==> config.mk <==
export PLATFORM = asap7
export DESIGN_NAME = ctrl_pipe_unit
export DESIGN_NICKNAME = d
export VERILOG_FILES = /design/src/rtl/ctrl_pipe_unit.sv
export SDC_FILE = /design/constraint.sdc
export NUM_CORES = 1
export LEC_CHECK = 0
export ABC_AREA = 1
export BUFFER_PORTS_ARGS = -buffer_cell BUFx4_ASAP7_75t_R
export CORE_MARGIN = 1.5
export CORE_UTILIZATION = 28
export CORNER = WC
export CTS_CLUSTER_SIZE = 28
export DETAILED_ROUTE_END_ITERATION = 8
export PLACE_DENSITY = 0.54
export SLEW_MARGIN = 20
export SYNTH_ARGS = -nofsm -noshare
export SYNTH_HDL_FRONTEND = slang
export SYNTH_SLANG_ARGS = --single-unit
==> constraint.sdc <==
# times in ps, capacitances in fF
create_clock -name clk -period 240 [get_ports clk]
set_clock_uncertainty 5 [all_clocks]
set_input_delay 36 -clock clk [delete_from_list [all_inputs] [get_ports clk]]
set_output_delay 36 -clock clk [all_outputs]
set_load 3 [all_outputs]
==> src/rtl/ctrl_pipe_unit.sv <==
// ctrl_pipe_unit: control path of the five-stage ARM-subset core.
// Decodes the D-stage instruction, carries the control word through the
// E/M/W pipeline registers, evaluates the condition field in E against the
// internal NZCV register and gates every architectural write with it.
// Build option: define COND_EXEC_EN for full condition evaluation; without it
// every instruction executes unconditionally (flags are still tracked).
module ctrl_pipe_unit #(
    parameter int ALUCTRL_W  = 2,
    parameter bit CMP_EN_CMD = 1'b1
) (
    input  logic                 clk,
    input  logic                 reset,
    input  logic [31:0]          InstrD,
    input  logic                 FlushE,
    input  logic [3:0]           ALUFlagsE,
    output logic [ALUCTRL_W-1:0] ALUControlE,
    output logic                 ALUSrcE,
    output logic [1:0]           ImmSrcD,
    output logic [1:0]           RegSrcD,
    output logic                 BranchTakenE,
    output logic                 PCSrcW,
    output logic                 RegWriteM,
    output logic                 RegWriteW,
    output logic                 MemWriteM,
    output logic                 MemtoRegE,
    output logic                 MemtoRegW
);
    localparam logic [ALUCTRL_W-1:0] ALU_ADD = ALUCTRL_W'(0);
    localparam logic [ALUCTRL_W-1:0] ALU_SUB = ALUCTRL_W'(1);
    localparam logic [ALUCTRL_W-1:0] ALU_AND = ALUCTRL_W'(2);
    localparam logic [ALUCTRL_W-1:0] ALU_ORR = ALUCTRL_W'(3);
    localparam logic [ALUCTRL_W-1:0] ALU_EOR = ALUCTRL_W'(4);
    localparam logic [3:0]           COND_AL = 4'hE;

    logic [1:0] op_d;
    logic [3:0] cmd_d, rd_d;
    logic       s_d, i_d, l_d, dp_ok;

    assign op_d = InstrD[27:26];
    assign i_d  = InstrD[25];
    assign cmd_d = InstrD[24:21];
    assign s_d  = InstrD[20];
    assign l_d  = InstrD[20];
    assign rd_d = InstrD[15:12];

    logic                 unused_instr;
    assign unused_instr = ^{InstrD[19:16], InstrD[11:0]};

    logic [ALUCTRL_W-1:0] alu_d;
    logic                 alusrc_d, regw_d, memw_d, memtoreg_d, branch_d, pcs_d;
    logic [1:0]           flagw_d;

    // D-stage decode; anything unsupported falls through as a NOP with no writes.
    always_comb begin
        alu_d      = '0;
        alusrc_d   = 1'b0;
        regw_d     = 1'b0;
        memw_d     = 1'b0;
        memtoreg_d = 1'b0;
        branch_d   = 1'b0;
        flagw_d    = 2'b00;
        ImmSrcD    = 2'b00;
        RegSrcD    = 2'b00;
        dp_ok      = 1'b0;
        case (op_d)
            2'b00: begin
                dp_ok = 1'b1;
                case (cmd_d)
                    4'b0100: begin alu_d = ALU_ADD; regw_d = 1'b1; flagw_d = {s_d, s_d}; end
                    4'b0010: begin alu_d = ALU_SUB; regw_d = 1'b1; flagw_d = {s_d, s_d}; end
                    4'b0000: begin alu_d = ALU_AND; regw_d = 1'b1; flagw_d = {s_d, 1'b0}; end
                    4'b1100: begin alu_d = ALU_ORR; regw_d = 1'b1; flagw_d = {s_d, 1'b0}; end
                    4'b0001: begin
                        if (ALUCTRL_W >= 3) begin
                            alu_d   = ALU_EOR;
                            regw_d  = 1'b1;
                            flagw_d = {s_d, 1'b0};
                        end else begin
                            dp_ok = 1'b0;
                        end
                    end
                    4'b1010: begin
                        if (CMP_EN_CMD && s_d) begin
                            alu_d   = ALU_SUB;
                            flagw_d = 2'b11;
                        end else begin
                            dp_ok = 1'b0;
                        end
                    end
                    default: dp_ok = 1'b0;
                endcase
                alusrc_d = dp_ok & i_d;
            end
            2'b01: begin
                ImmSrcD    = 2'b01;
                RegSrcD    = {~l_d, 1'b0};
                alusrc_d   = 1'b1;
                alu_d      = ALU_ADD;
                regw_d     = l_d;
                memtoreg_d = l_d;
                memw_d     = ~l_d;
            end
            2'b10: begin
                ImmSrcD  = 2'b10;
                RegSrcD  = 2'b01;
                alusrc_d = 1'b1;
                alu_d    = ALU_ADD;
                branch_d = 1'b1;
            end
            default: ;
        endcase
        pcs_d = ((rd_d == 4'hF) && regw_d) || branch_d;
    end

    logic [ALUCTRL_W-1:0] alu_e_q;
    logic                 alusrc_e_q, regw_e_q, memw_e_q, memtoreg_e_q, branch_e_q, pcs_e_q;
    logic [1:0]           flagw_e_q;
    logic [3:0]           cond_e_q;

    // D->E register; a flush loads a write-free bubble with an AL condition.
    always_ff @(posedge clk or negedge reset) begin
        if (!reset) begin
            alu_e_q      <= '0;
            alusrc_e_q   <= 1'b0;
            regw_e_q     <= 1'b0;
            memw_e_q     <= 1'b0;
            memtoreg_e_q <= 1'b0;
            branch_e_q   <= 1'b0;
            pcs_e_q      <= 1'b0;
            flagw_e_q    <= 2'b00;
            cond_e_q     <= 4'h0;
        end else if (FlushE) begin
            alu_e_q      <= '0;
            alusrc_e_q   <= 1'b0;
            regw_e_q     <= 1'b0;
            memw_e_q     <= 1'b0;
            memtoreg_e_q <= 1'b0;
            branch_e_q   <= 1'b0;
            pcs_e_q      <= 1'b0;
            flagw_e_q    <= 2'b00;
            cond_e_q     <= COND_AL;
        end else begin
            alu_e_q      <= alu_d;
            alusrc_e_q   <= alusrc_d;
            regw_e_q     <= regw_d;
            memw_e_q     <= memw_d;
            memtoreg_e_q <= memtoreg_d;
            branch_e_q   <= branch_d;
            pcs_e_q      <= pcs_d;
            flagw_e_q    <= flagw_d;
            cond_e_q     <= cond_d_w();
        end
    end

    function automatic logic [3:0] cond_d_w();
        return InstrD[31:28];
    endfunction

    logic [3:0] flags_q, flags_d;
    logic       flag_n, flag_z, flag_c, flag_v, cond_ex;

    assign {flag_n, flag_z, flag_c, flag_v} = flags_q;

    // Condition check of the E-stage instruction against the committed flags.
    always_comb begin
        cond_ex = 1'b0;
`ifdef COND_EXEC_EN
        case (cond_e_q)
            4'h0: cond_ex = flag_z;
            4'h1: cond_ex = ~flag_z;
            4'h2: cond_ex = flag_c;
            4'h3: cond_ex = ~flag_c;
            4'h4: cond_ex = flag_n;
            4'h5: cond_ex = ~flag_n;
            4'h6: cond_ex = flag_v;
            4'h7: cond_ex = ~flag_v;
            4'h8: cond_ex = flag_c & ~flag_z;
            4'h9: cond_ex = ~flag_c | flag_z;
            4'hA: cond_ex = (flag_n == flag_v);
            4'hB: cond_ex = (flag_n != flag_v);
            4'hC: cond_ex = ~flag_z & (flag_n == flag_v);
            4'hD: cond_ex = flag_z | (flag_n != flag_v);
            4'hE: cond_ex = 1'b1;
            default: cond_ex = 1'b0;
        endcase
`else
        cond_ex = 1'b1;
`endif
    end

`ifndef COND_EXEC_EN
    logic unused_cond;
    assign unused_cond = ^{cond_e_q, flag_n, flag_z, flag_c, flag_v};
`endif

    // Flag update: NZ and CV groups written independently by the executing instruction.
    always_comb begin
        flags_d = flags_q;
        if (flagw_e_q[1] && cond_ex) flags_d[3:2] = ALUFlagsE[3:2];
        if (flagw_e_q[0] && cond_ex) flags_d[1:0] = ALUFlagsE[1:0];
    end

    // NZCV register.
    always_ff @(posedge clk or negedge reset) begin
        if (!reset) flags_q <= 4'b0000;
        else        flags_q <= flags_d;
    end

    logic regw_m_q, memw_m_q, memtoreg_m_q, pcs_m_q;
    logic regw_w_q, memtoreg_w_q, pcs_w_q;

    // E->M and M->W registers carry the condition-gated enables.
    always_ff @(posedge clk or negedge reset) begin
        if (!reset) begin
            regw_m_q     <= 1'b0;
            memw_m_q     <= 1'b0;
            memtoreg_m_q <= 1'b0;
            pcs_m_q      <= 1'b0;
            regw_w_q     <= 1'b0;
            memtoreg_w_q <= 1'b0;
            pcs_w_q      <= 1'b0;
        end else begin
            regw_m_q     <= regw_e_q & cond_ex;
            memw_m_q     <= memw_e_q & cond_ex;
            memtoreg_m_q <= memtoreg_e_q;
            pcs_m_q      <= pcs_e_q & cond_ex;
            regw_w_q     <= regw_m_q;
            memtoreg_w_q <= memtoreg_m_q;
            pcs_w_q      <= pcs_m_q;
        end
    end

    assign ALUControlE  = alu_e_q;
    assign ALUSrcE      = alusrc_e_q;
    assign MemtoRegE    = memtoreg_e_q;
    assign BranchTakenE = branch_e_q & cond_ex;
    assign RegWriteM    = regw_m_q;
    assign MemWriteM    = memw_m_q;
    assign RegWriteW    = regw_w_q;
    assign MemtoRegW    = memtoreg_w_q;
    assign PCSrcW       = pcs_w_q;

endmodule

==> results of run 1 <==
==> report_power, final <==
part           internal, mW  switching, mW  leakage [nW]
combinational        0.0122         0.0124           154
clock                0.0132         0.0167          3.77
sequential           0.0374       0.000527          29.0
==> cell type report <==
cell class                      count  area, µm²  share of cell area, %
Clock buffer                        4      0.292                   1.84
Inverter                           27       1.24                   7.81
Multi-Input combinational cell     27       2.86                   18.0
Sequential cell                    15       5.69                   35.8
Tap cell                           42       1.22                   7.71
Tie cell                           15      0.656                   4.13
Timing Repair Buffer               36       3.92                   24.7
==> worst paths after layout <==
path                                        to  slack, ps  cells after the start
worst min register to register          PCSrcW         61                      1
worst min-delay path                   pcs_e_q          8                      3
min in group asynchronous            RegWriteW         24                      3
worst max-delay path                 RegWriteM        -11                      2
worst max register to register    memtoreg_m_q         21                      4
max in group asynchronous       ALUControlE[1]        174                      3
==> cell families after synthesis <==
family                 count (synthesis)  share of synthesized area, %
other                                  1                         0.442
DFF                                   15                          57.4
buffers and inverters                 28                          13.3
and+or+nand+nor                       18                          17.8
AOI/OAI and AO/OA                      9                          11.0
==> critical path, delay by kind of cell, from the launching register on <==
family,cells,cell delay [ps]
flip-flops,1,91
buffers and inverters,2,58
==> cell usage in the layout, fill, tap and decap left out, drive strengths merged <==
| master | Yosys | final |
|---|---|---|
| OR3 | 2 | 2 |
| OR2 | 2 | 2 |
| INV | 27 | 27 |
| BUF | 1 | 40 |
| AND2 | 2 | 2 |
| AND3 | 2 | 2 |
| DFFASRHQN | 15 | 15 |
| NOR2 | 5 | 5 |
| NAND3 | 1 | 1 |
| TIEHI | 1 | 15 |
| AOI211 | 1 | 1 |
| AOI21 | 5 | 5 |
| OA21 | 1 | 1 |
| OAI21 | 2 | 2 |
| NAND2 | 4 | 4 |
==> layer usage <==
layer	share of wire [%]	vias to the layer above	track usage (%)	wire, µm
M3	43	34	5.14	68
M5	8.8	0	2.25	14
M4	14	15	2.24	22
M7	0	-	0	0
M1	-	289	-	-
M2	33	309	4.56	52
M6	0	0	0	0
==> timing repair <==
action | in CTS | in global routing
hold endpoints to repair | 15 | 1
setup buffers | 5 | 1
hold buffers | 2 | 1
setup endpoints to repair | 10 | 11
pin swaps | 0 | 0
gates resized for setup | 24 | 0
==> through the flow <==
| stage | setup slack [ps] | hold WS (ps) | utilization, % | TNS (ps) | power [mW] |
|---|---|---|---|---|---|
| after floorplan | 54.2 | 2.75 | - | 0 | 0.0499 |
| after global placement | 6.06 | 43.0 | 43.5 | 0 | 0.0612 |
| after detailed placement | 2.11 | 43.8 | 43.5 | 0 | 0.0614 |
| after CTS | -14.2 | 0.241 | 47.4 | -83.4 | 0.0935 |
| after global routing | -22.4 | 3.38 | 47.6 | -164 | 0.0968 |
| final | -11.3 | 8.06 | 47.6 | -56.1 | 0.0925 |
==> out/results.ini, run 1 <==
[place]
portBuffers = 28
placed_cells = 154
placed_area_um2 = 14.5
hpwl_um = 142
place.gp.congestion = 0.493

[worst_setup_path]
critPathCaptureType = output pin
regToRegStartpoint = MemtoRegE
path_class = reg -> out
cp-start-kind = flip-flop
worstPathArrival_ps = 210
cpMaxStageDelayCell = DFFASRHQNx1
path_max_fanout = 2
slowest_delay_ps = 91
crit_required_ps = 199
path_cells = INVx1 > BUFx6f
startpoint = RegWriteM

[final_layout]
fin_area_um2 = 15.9
final_cells = 166
final_nets = 164
largest_reg_flops = 2
drive_above_1_share_pct = 40.3
antennaDiodeCount = 0
syn_to_final_growth_pct = 60.4
n_fill_cell = 195

[sta]
post-route-min-period_ps = 251
max_slew_margin_pct = 69.9
max_freq_mhz = 3980
rsz0062_at_grt = true
min_period_over_period_pct = 105
finalHoldViolations = 0
tightest_slew_ps = 96.4
maxSlewViolCount = 0
setup_slack_ps = -11.3
setup_viol = 10

[floorplan]
ios = 53
die_height_um = 8.95
initial_core_util_pct = 29.7
dieArea_um2 = 80.0
core_area_um2 = 33.4
num_rows = 21
die_w_um = 8.95

[drt]
first_pass_iters = 2
drt_wl_total_um = 159
ant_nets = 0
vias = 647
initialDrtViolationCount = 17
drc = 0
post_drt_wl_per_cell_um = 0.958
via_per_inst = 3.90

[synthesis]
synth_seq_cells = 15
ys_seq_area_share_pct = 57.4
synth_cells = 71
syn_area_um2 = 9.90
synthFlopType = DFFASRHQNx1
synthArstFlopShare_pct = 100
synth_top_area_share_pct = 57.4
yosys.area.top_type = DFFASRHQNx1
synth_area_leaders = DFFASRHQNx1, INVx1, AOI21x1
yosys.cell_count.top_type = INVx1
syn_avg_cell_area_um2 = 0.139
ys.warnings.count = 1
synth_common_cells = INVx1, DFFASRHQNx1, AOI21x1
ys_types = 19

[outcome]
violations = setup timing
status = complete, but fails checks

[clocking]
cts_buffers = 3
cts.sinks = 15
cts_buffer_depth = 2
htreeDepth = 1
clock-root-buffer = BUFx2
clk_pin_slew_ps = 39
cts_tree = built
clkLatencyLatePin_ps = 61

[power_and_ir_drop]
p_leak_nw = 187
p_per_area_nw_per_um2 = 5830
peakVddDrop_mv = 3.73

[min_path]
hp-start = InstrD[13]
hold_path.class = in -> reg

[global_route]
grt_max_degree = 16
grt-ovfl-total = 0
grt_pass1_vias = 731
globalRouteTotalUtil_pct = 2.83
grt_pass1_wl_um = 282

[run]
cap_violations = 0

(Power assumes the default switching activity.)
==> run 2, diff against run 1 <==
--- a/config.mk
+++ b/config.mk
@@ -10,3 +10,3 @@
 export CORE_MARGIN = 1.5
-export CORE_UTILIZATION = 28
+export CORE_UTILIZATION = 42
 export CORNER = WC
@@ -14,3 +14,3 @@
 export DETAILED_ROUTE_END_ITERATION = 8
-export PLACE_DENSITY = 0.54
+export PLACE_DENSITY = 0.75
 export SLEW_MARGIN = 20
==> constraint.sdc (replaced) <==
# times in ps, capacitances in fF
create_clock -name clk -period 260 [get_ports clk]
set_clock_uncertainty 5 [all_clocks]
set_input_delay 26 -clock clk [delete_from_list [all_inputs] [get_ports clk]]
set_output_delay 26 -clock clk [all_outputs]
set_load 3 [all_outputs]
==> run 2 against run 1 <==
The flow now finishes without violations. Setup slack improved by 24 ps. Power rose by 2.5%. Sequential share of layout area rose by 0.98 points. Final cell count fell by 3.6%. Critical path depth did not move. Global-route usage rose by 1.1 points. Clock power rose by 26%. First-iteration DRC count rose by 18%. Routed wire length rose by 6.9%. Hold slack got worse by 4.0 ps. Die area fell by 23%. Sequential cell count did not move. Largest cell class unchanged. Largest power group is now the clock network.
==> out/results.ini, run 2 (synthesis results as in run 1) <==
[floorplan]
initial_core_util_pct = 44.9  ; +15 points
die_height_um = 7.85  ; -12%
dieArea_um2 = 61.7  ; -23%
die_w_um = 7.85  ; -12%
num_rows = 17  ; -19%
ios = 53  ; unchanged
core_area_um2 = 22.1  ; -34%

[worst_setup_path]
critPathCaptureType = output pin
cp-start-kind = flip-flop
path_max_fanout = 2  ; unchanged
worstPathArrival_ps = 216  ; +6 ps
rrSetupSlack_ps = 80  ; +59 ps
crit_required_ps = 229  ; +30 ps
path_class = reg -> out

[clocking]
clock-root-buffer = BUFx2
cts.sinks = 15  ; unchanged
cts_tree = built
cts_buffer_depth = 2  ; unchanged
clk_pin_slew_ps = 40  ; +2 ps
htreeDepth = 1  ; unchanged
cts_buffers = 3  ; unchanged
clkLatencyLatePin_ps = 61  ; about the same

[sta]
max_slew_margin_pct = 70.2  ; +0.37 points
maxSlewViolCount = 0  ; unchanged
finalHoldViolations = 0  ; unchanged
max_freq_mhz = 4040
fin_tns_setup_ps = 0  ; +56.1 ps
tightest_slew_ps = 95.3  ; -1.17 ps
min_period_over_period_pct = 95.1
post-route-min-period_ps = 247
rsz0062_at_grt = false
setup_viol = 0  ; -10

[global_route]
m4_usage_pct = 2.13  ; -0.10 points
grt_max_degree = 16  ; unchanged
busiest_layer = M3
grt_pass1_vias = 750  ; +2.6%
grt_pass1_wl_um = 307  ; +8.9%
use_m2_pct = 6.23  ; +1.7 points
use_m3_pct = 8.38  ; +3.2 points
globalRouteTotalUtil_pct = 3.91  ; +1.1 points
grt-ovfl-total = 0  ; unchanged

[final_layout]
final_nets = 166  ; +1.2%
ff_latch_area_um2 = 5.69  ; unchanged
syn_to_final_growth_pct = 56.1
post-route-util_pct = 70.1  ; +22 points
final_common_cell = BUFx4
n_fill_cell = 136  ; -30%
fin_area_um2 = 15.5  ; -2.7%
layout_common_cells = BUFx4, INVx1, DFFASRHQNx1, TIEHIx1, BUFx2
largest_reg_flops = 2  ; unchanged
antennaDiodeCount = 0  ; unchanged
drive_above_1_share_pct = 41.3  ; +0.95 points
final_cells = 160  ; -3.6%
multi_input_area_um2 = 2.86  ; unchanged

[place]
hpwl_um = 150  ; +5.9%
portBuffers = 28  ; unchanged
place.gp.congestion = 0.503  ; +2.2%
placed_area_um2 = 14.3  ; -1.6%
placed_cells = 146  ; -5.2%

[power_and_ir_drop]
p_per_area_nw_per_um2 = 6140  ; +5.3%
peakVddDrop_mv = 2.71  ; -27%
p_leak_nw = 166  ; -11%

[outcome]
status = finished clean

[drt]
via_per_inst = 4.31  ; +11%
drc = 0  ; unchanged
first_pass_iters = 2  ; unchanged
ant_nets = 0  ; unchanged
drt_wl_total_um = 170  ; +6.9%
vias = 690  ; +6.6%
post_drt_wl_per_cell_um = 1.06  ; +11%
initialDrtViolationCount = 20  ; +3

[run]
cap_violations = 0  ; unchanged

[min_path]
hold_path.class = in -> reg

run 2: changes by cell type in the layout (fill, tap and decap cells not counted), sizes merged:
cell  delta
BUF      +2
run 2: worst paths after layout:
check                                   from           end  cells past startpoint
worst max-delay path               RegWriteM     RegWriteM                      2
worst min-delay path                  FlushE      memw_e_q                      3
worst max register to register     RegWriteM     RegWriteW                      2
worst min register to register  memtoreg_m_q     MemtoRegW                      1
max in group asynchronous              reset  memtoreg_m_q                      3
min in group asynchronous              reset     MemtoRegW                      3
run 2: metrics by stage:
step | hold WS [ps] | setup slack (ps) | total power, mW
after global routing | 0.906 | 2.60 | 0.0985
after global placement | 32.3 | 36.1 | 0.0565
after CTS | 2.20 | 5.51 | 0.0956
after detailed placement | 32.9 | 31.9 | 0.0568
final | 4.02 | 12.7 | 0.0949
after floorplan | -7.25 | 84.2 | 0.0461
run 2: worst max-delay path: stages (launching register included):
cell and delay, ps:
DFFASRHQNx1 93, INVx1 27, BUFx4f 34
run 2: routing by layer:
metal | wire length [µm] | vias to the layer above
M3 | 87 | 40
M1 | - | 293
M7 | 0 | -
M4 | 24 | 15
M2 | 47 | 342
M5 | 12 | 0
M6 | 0 | 0
run 2: where the power goes:
group / switching [mW] / total [mW] / internal [mW] / leakage [nW]
Clock: 0.0158 / 0.0376 / 0.0218 / 7.07
Combinational: 0.0114 / 0.0222 / 0.0107 / 130
Sequential: 0.000493 / 0.0351 / 0.0345 / 29.0
run 2: final cells by class:
| class | count | share of cell area (%) |
|---|---|---|
| flip-flops and latches | 15 | 36.8 |
| repair buffers | 38 | 23.3 |
| multi-input cells | 27 | 18.5 |
| inverters | 27 | 8.02 |
| well taps | 34 | 6.42 |
| tie cells | 15 | 4.25 |
| clock buffers | 4 | 2.74 |
run 2: timing repair:
action                                  4_1_cts  5_1_grt
endpoints found under the hold margin        19        0
hold buffers                                  8        0
endpoints found under the setup margin        0        2
resized for setup                             0        1
setup buffers                                 0        2
==> run 3, diff against run 2 <==
Clock period 260 ps to 270 ps, I/O delays scaled along.
==> run 3 against run 2 <==
Register-to-register slack gained 45 ps. Non-clock buffer count shrank 3. Clock-buffer cell count is the same. Sequential power shrank 4%. Critical path depth is the same. Sequential cell count is the same. Final cell count shrank 1.9%. Combinational power shrank 5%. Setup slack gained 4.4 ps. Critical path type unchanged. Critical endpoint unchanged. Highest routed layer unchanged.
==> out/results.ini, run 3 (synthesis results as in run 1) <==
[drt]
ant_nets = 0  ; unchanged
drt_wl_total_um = 167  ; -1.8%
first_pass_iters = 2  ; unchanged
initialDrtViolationCount = 20  ; unchanged
vias = 680  ; -1.4%
drc = 0  ; unchanged
via_per_inst = 4.33  ; +0.43%
post_drt_wl_per_cell_um = 1.06  ; +0.11%

[sta]
finalHoldViolations = 0  ; unchanged
holdWs_ps = 2.43  ; -1.59 ps
post-route-min-period_ps = 253
setup_viol = 0  ; unchanged
min_period_over_period_pct = 93.7
setup_slack_ps = 17.1  ; +4.44 ps
max_freq_mhz = 3950
max_slew_margin_pct = 70.2  ; about the same
maxSlewViolCount = 0  ; unchanged
tightest_slew_ps = 95.3  ; -0.00519 ps
rsz0062_at_grt = false
fin_tns_setup_ps = 0  ; unchanged

[place]
placed_cells = 146  ; unchanged
place.gp.congestion = 0.503  ; unchanged
place_ws_ps = 40.9  ; +9.00 ps
hpwl_um = 150  ; unchanged
placed_area_um2 = 14.3  ; unchanged
portBuffers = 28  ; unchanged

[clocking]
clock-root-buffer = BUFx2
postCtsSetupBuffers = 0  ; unchanged
cts.sinks = 15  ; unchanged
clkLatencyLatePin_ps = 61  ; about the same
cts_tree = built
cts_buffers = 3  ; unchanged
clk_pin_slew_ps = 40  ; about the same
cts_buffer_depth = 2  ; unchanged
htreeDepth = 1  ; unchanged

[final_layout]
final_common_cell = BUFx4
largest_reg_flops = 2  ; unchanged
syn_to_final_growth_pct = 53.8
fin_area_um2 = 15.2  ; -1.5%
n_fill_cell = 138  ; +1.5%
final_cells = 157  ; -1.9%
final_nets = 163  ; -1.8%
multi_input_area_um2 = 2.86  ; unchanged
drive_above_1_share_pct = 39.8  ; -1.4 points
ff_latch_area_um2 = 5.69  ; unchanged
layout_common_cells = BUFx4, INVx1, DFFASRHQNx1, TIEHIx1, BUFx2
antennaDiodeCount = 0  ; unchanged

[power_and_ir_drop]
pwr-share-clk_pct = 39.8  ; +0.2 points
power.switching_mw = 0.0266  ; -4.2%
p_per_area_nw_per_um2 = 5980  ; -2.6%
p_int_mw = 0.0643  ; -4.1%
switching_share_pct = 29.2  ; about the same
p_leak_nw = 161  ; -3.3%
peakVddDrop_mv = 2.61  ; -3.9%
combPwrFrac_pct = 23.1  ; -0.3 points
seq_power_share_pct = 37.1  ; about the same

[global_route]
grt_pass1_wl_um = 304  ; -0.98%
grt_pass1_vias = 741  ; -1.2%
grt_max_degree = 16  ; unchanged
grt-ovfl-total = 0  ; unchanged
globalRouteTotalUtil_pct = 3.88  ; -0.036 points

[floorplan]
ios = 53  ; unchanged
die_w_um = 7.85  ; unchanged
num_rows = 17  ; unchanged
die_height_um = 7.85  ; unchanged
initial_core_util_pct = 44.9  ; unchanged
core_area_um2 = 22.1  ; unchanged
dieArea_um2 = 61.7  ; unchanged

[worst_setup_path]
path_cells = INVx1 > BUFx4
crit_family = flip-flops
cpMaxStageDelayCell = DFFASRHQNx1
critPathCaptureType = output pin
crit_required_ps = 238  ; +9 ps
r2r_cells = 1  ; -1
path_depth = 2  ; unchanged
path_max_fanout = 2  ; unchanged
cp-start-kind = flip-flop
worstPathArrival_ps = 221  ; +5 ps
cp_num_buf_inv = 2  ; unchanged
path_class = reg -> out
slowest_delay_ps = 93  ; about the same

[min_path]
hold_path.class = in -> reg
worstHoldPathCells = 3  ; unchanged

[run]
cap_violations = 0  ; unchanged

[outcome]
status = finished clean

[run 3: cell count changes in the layout (fill, tap and decap cells not counted), sizes merged]
cell / previous run / this run
BUF: 42 / 39
[run 3: worst paths after layout]
path	start	end	slack, ps
hold / removal	InstrD[21]	ALUControlE[1]	2
hold reg to reg	memtoreg_m_q	MemtoRegW	58
setup / recovery	RegWriteM	RegWriteM	17
min in group asynchronous	reset	MemtoRegW	14
setup reg to reg	RegWriteM	RegWriteW	125
max in group asynchronous	reset	memtoreg_m_q	214
[run 3: area by class of cell]
| type | count | area share (%) |
|---|---|---|
| Clock buffer | 4 | 2.78 |
| Timing Repair Buffer | 35 | 22.1 |
| Inverter | 27 | 8.14 |
| Tie cell | 15 | 4.31 |
| Sequential cell | 15 | 37.4 |
| Multi-Input combinational cell | 27 | 18.8 |
| Tap cell | 34 | 6.51 |
[run 3: metrics by stage]
step / power, mW / util (%)
finish: 0.0910 / 69.0
global route: 0.0945 / 69.0
CTS: 0.0920 / 69.0
detailed placement: 0.0547 / 64.8
global placement: 0.0544 / 64.8
floorplan: 0.0444 / -
[run 3: repair_timing]
item	in CTS	in global routing
endpoints found under the hold margin	19	0
gates resized for setup	0	0
hold buffers	7	0
endpoints found under the setup margin	0	0
[run 3: metal layers]
metal | routed length [µm] | share of wire [%] | track usage, % | vias up
M1 | - | - | - | 287
M4 | 24 | 14 | 2.13 | 15
M3 | 84 | 50 | 8.17 | 40
M2 | 46 | 28 | 6.29 | 338
M5 | 12 | 7.2 | 2.45 | 0
M6 | 0 | 0 | 0 | 0
M7 | 0 | 0 | 0 | -
[run 3: power groups by stage]
stage	Clock, mW	Combinational (mW)	Sequential (mW)
3_5_place_dp	0	0.0199	0.0348
4_1_cts	0.0370	0.0212	0.0338
2_1_floorplan	0	0.00967	0.0347
5_1_grt	0.0384	0.0223	0.0338
3_3_place_gp	0	0.0196	0.0347
6_report	0.0362	0.0210	0.0338
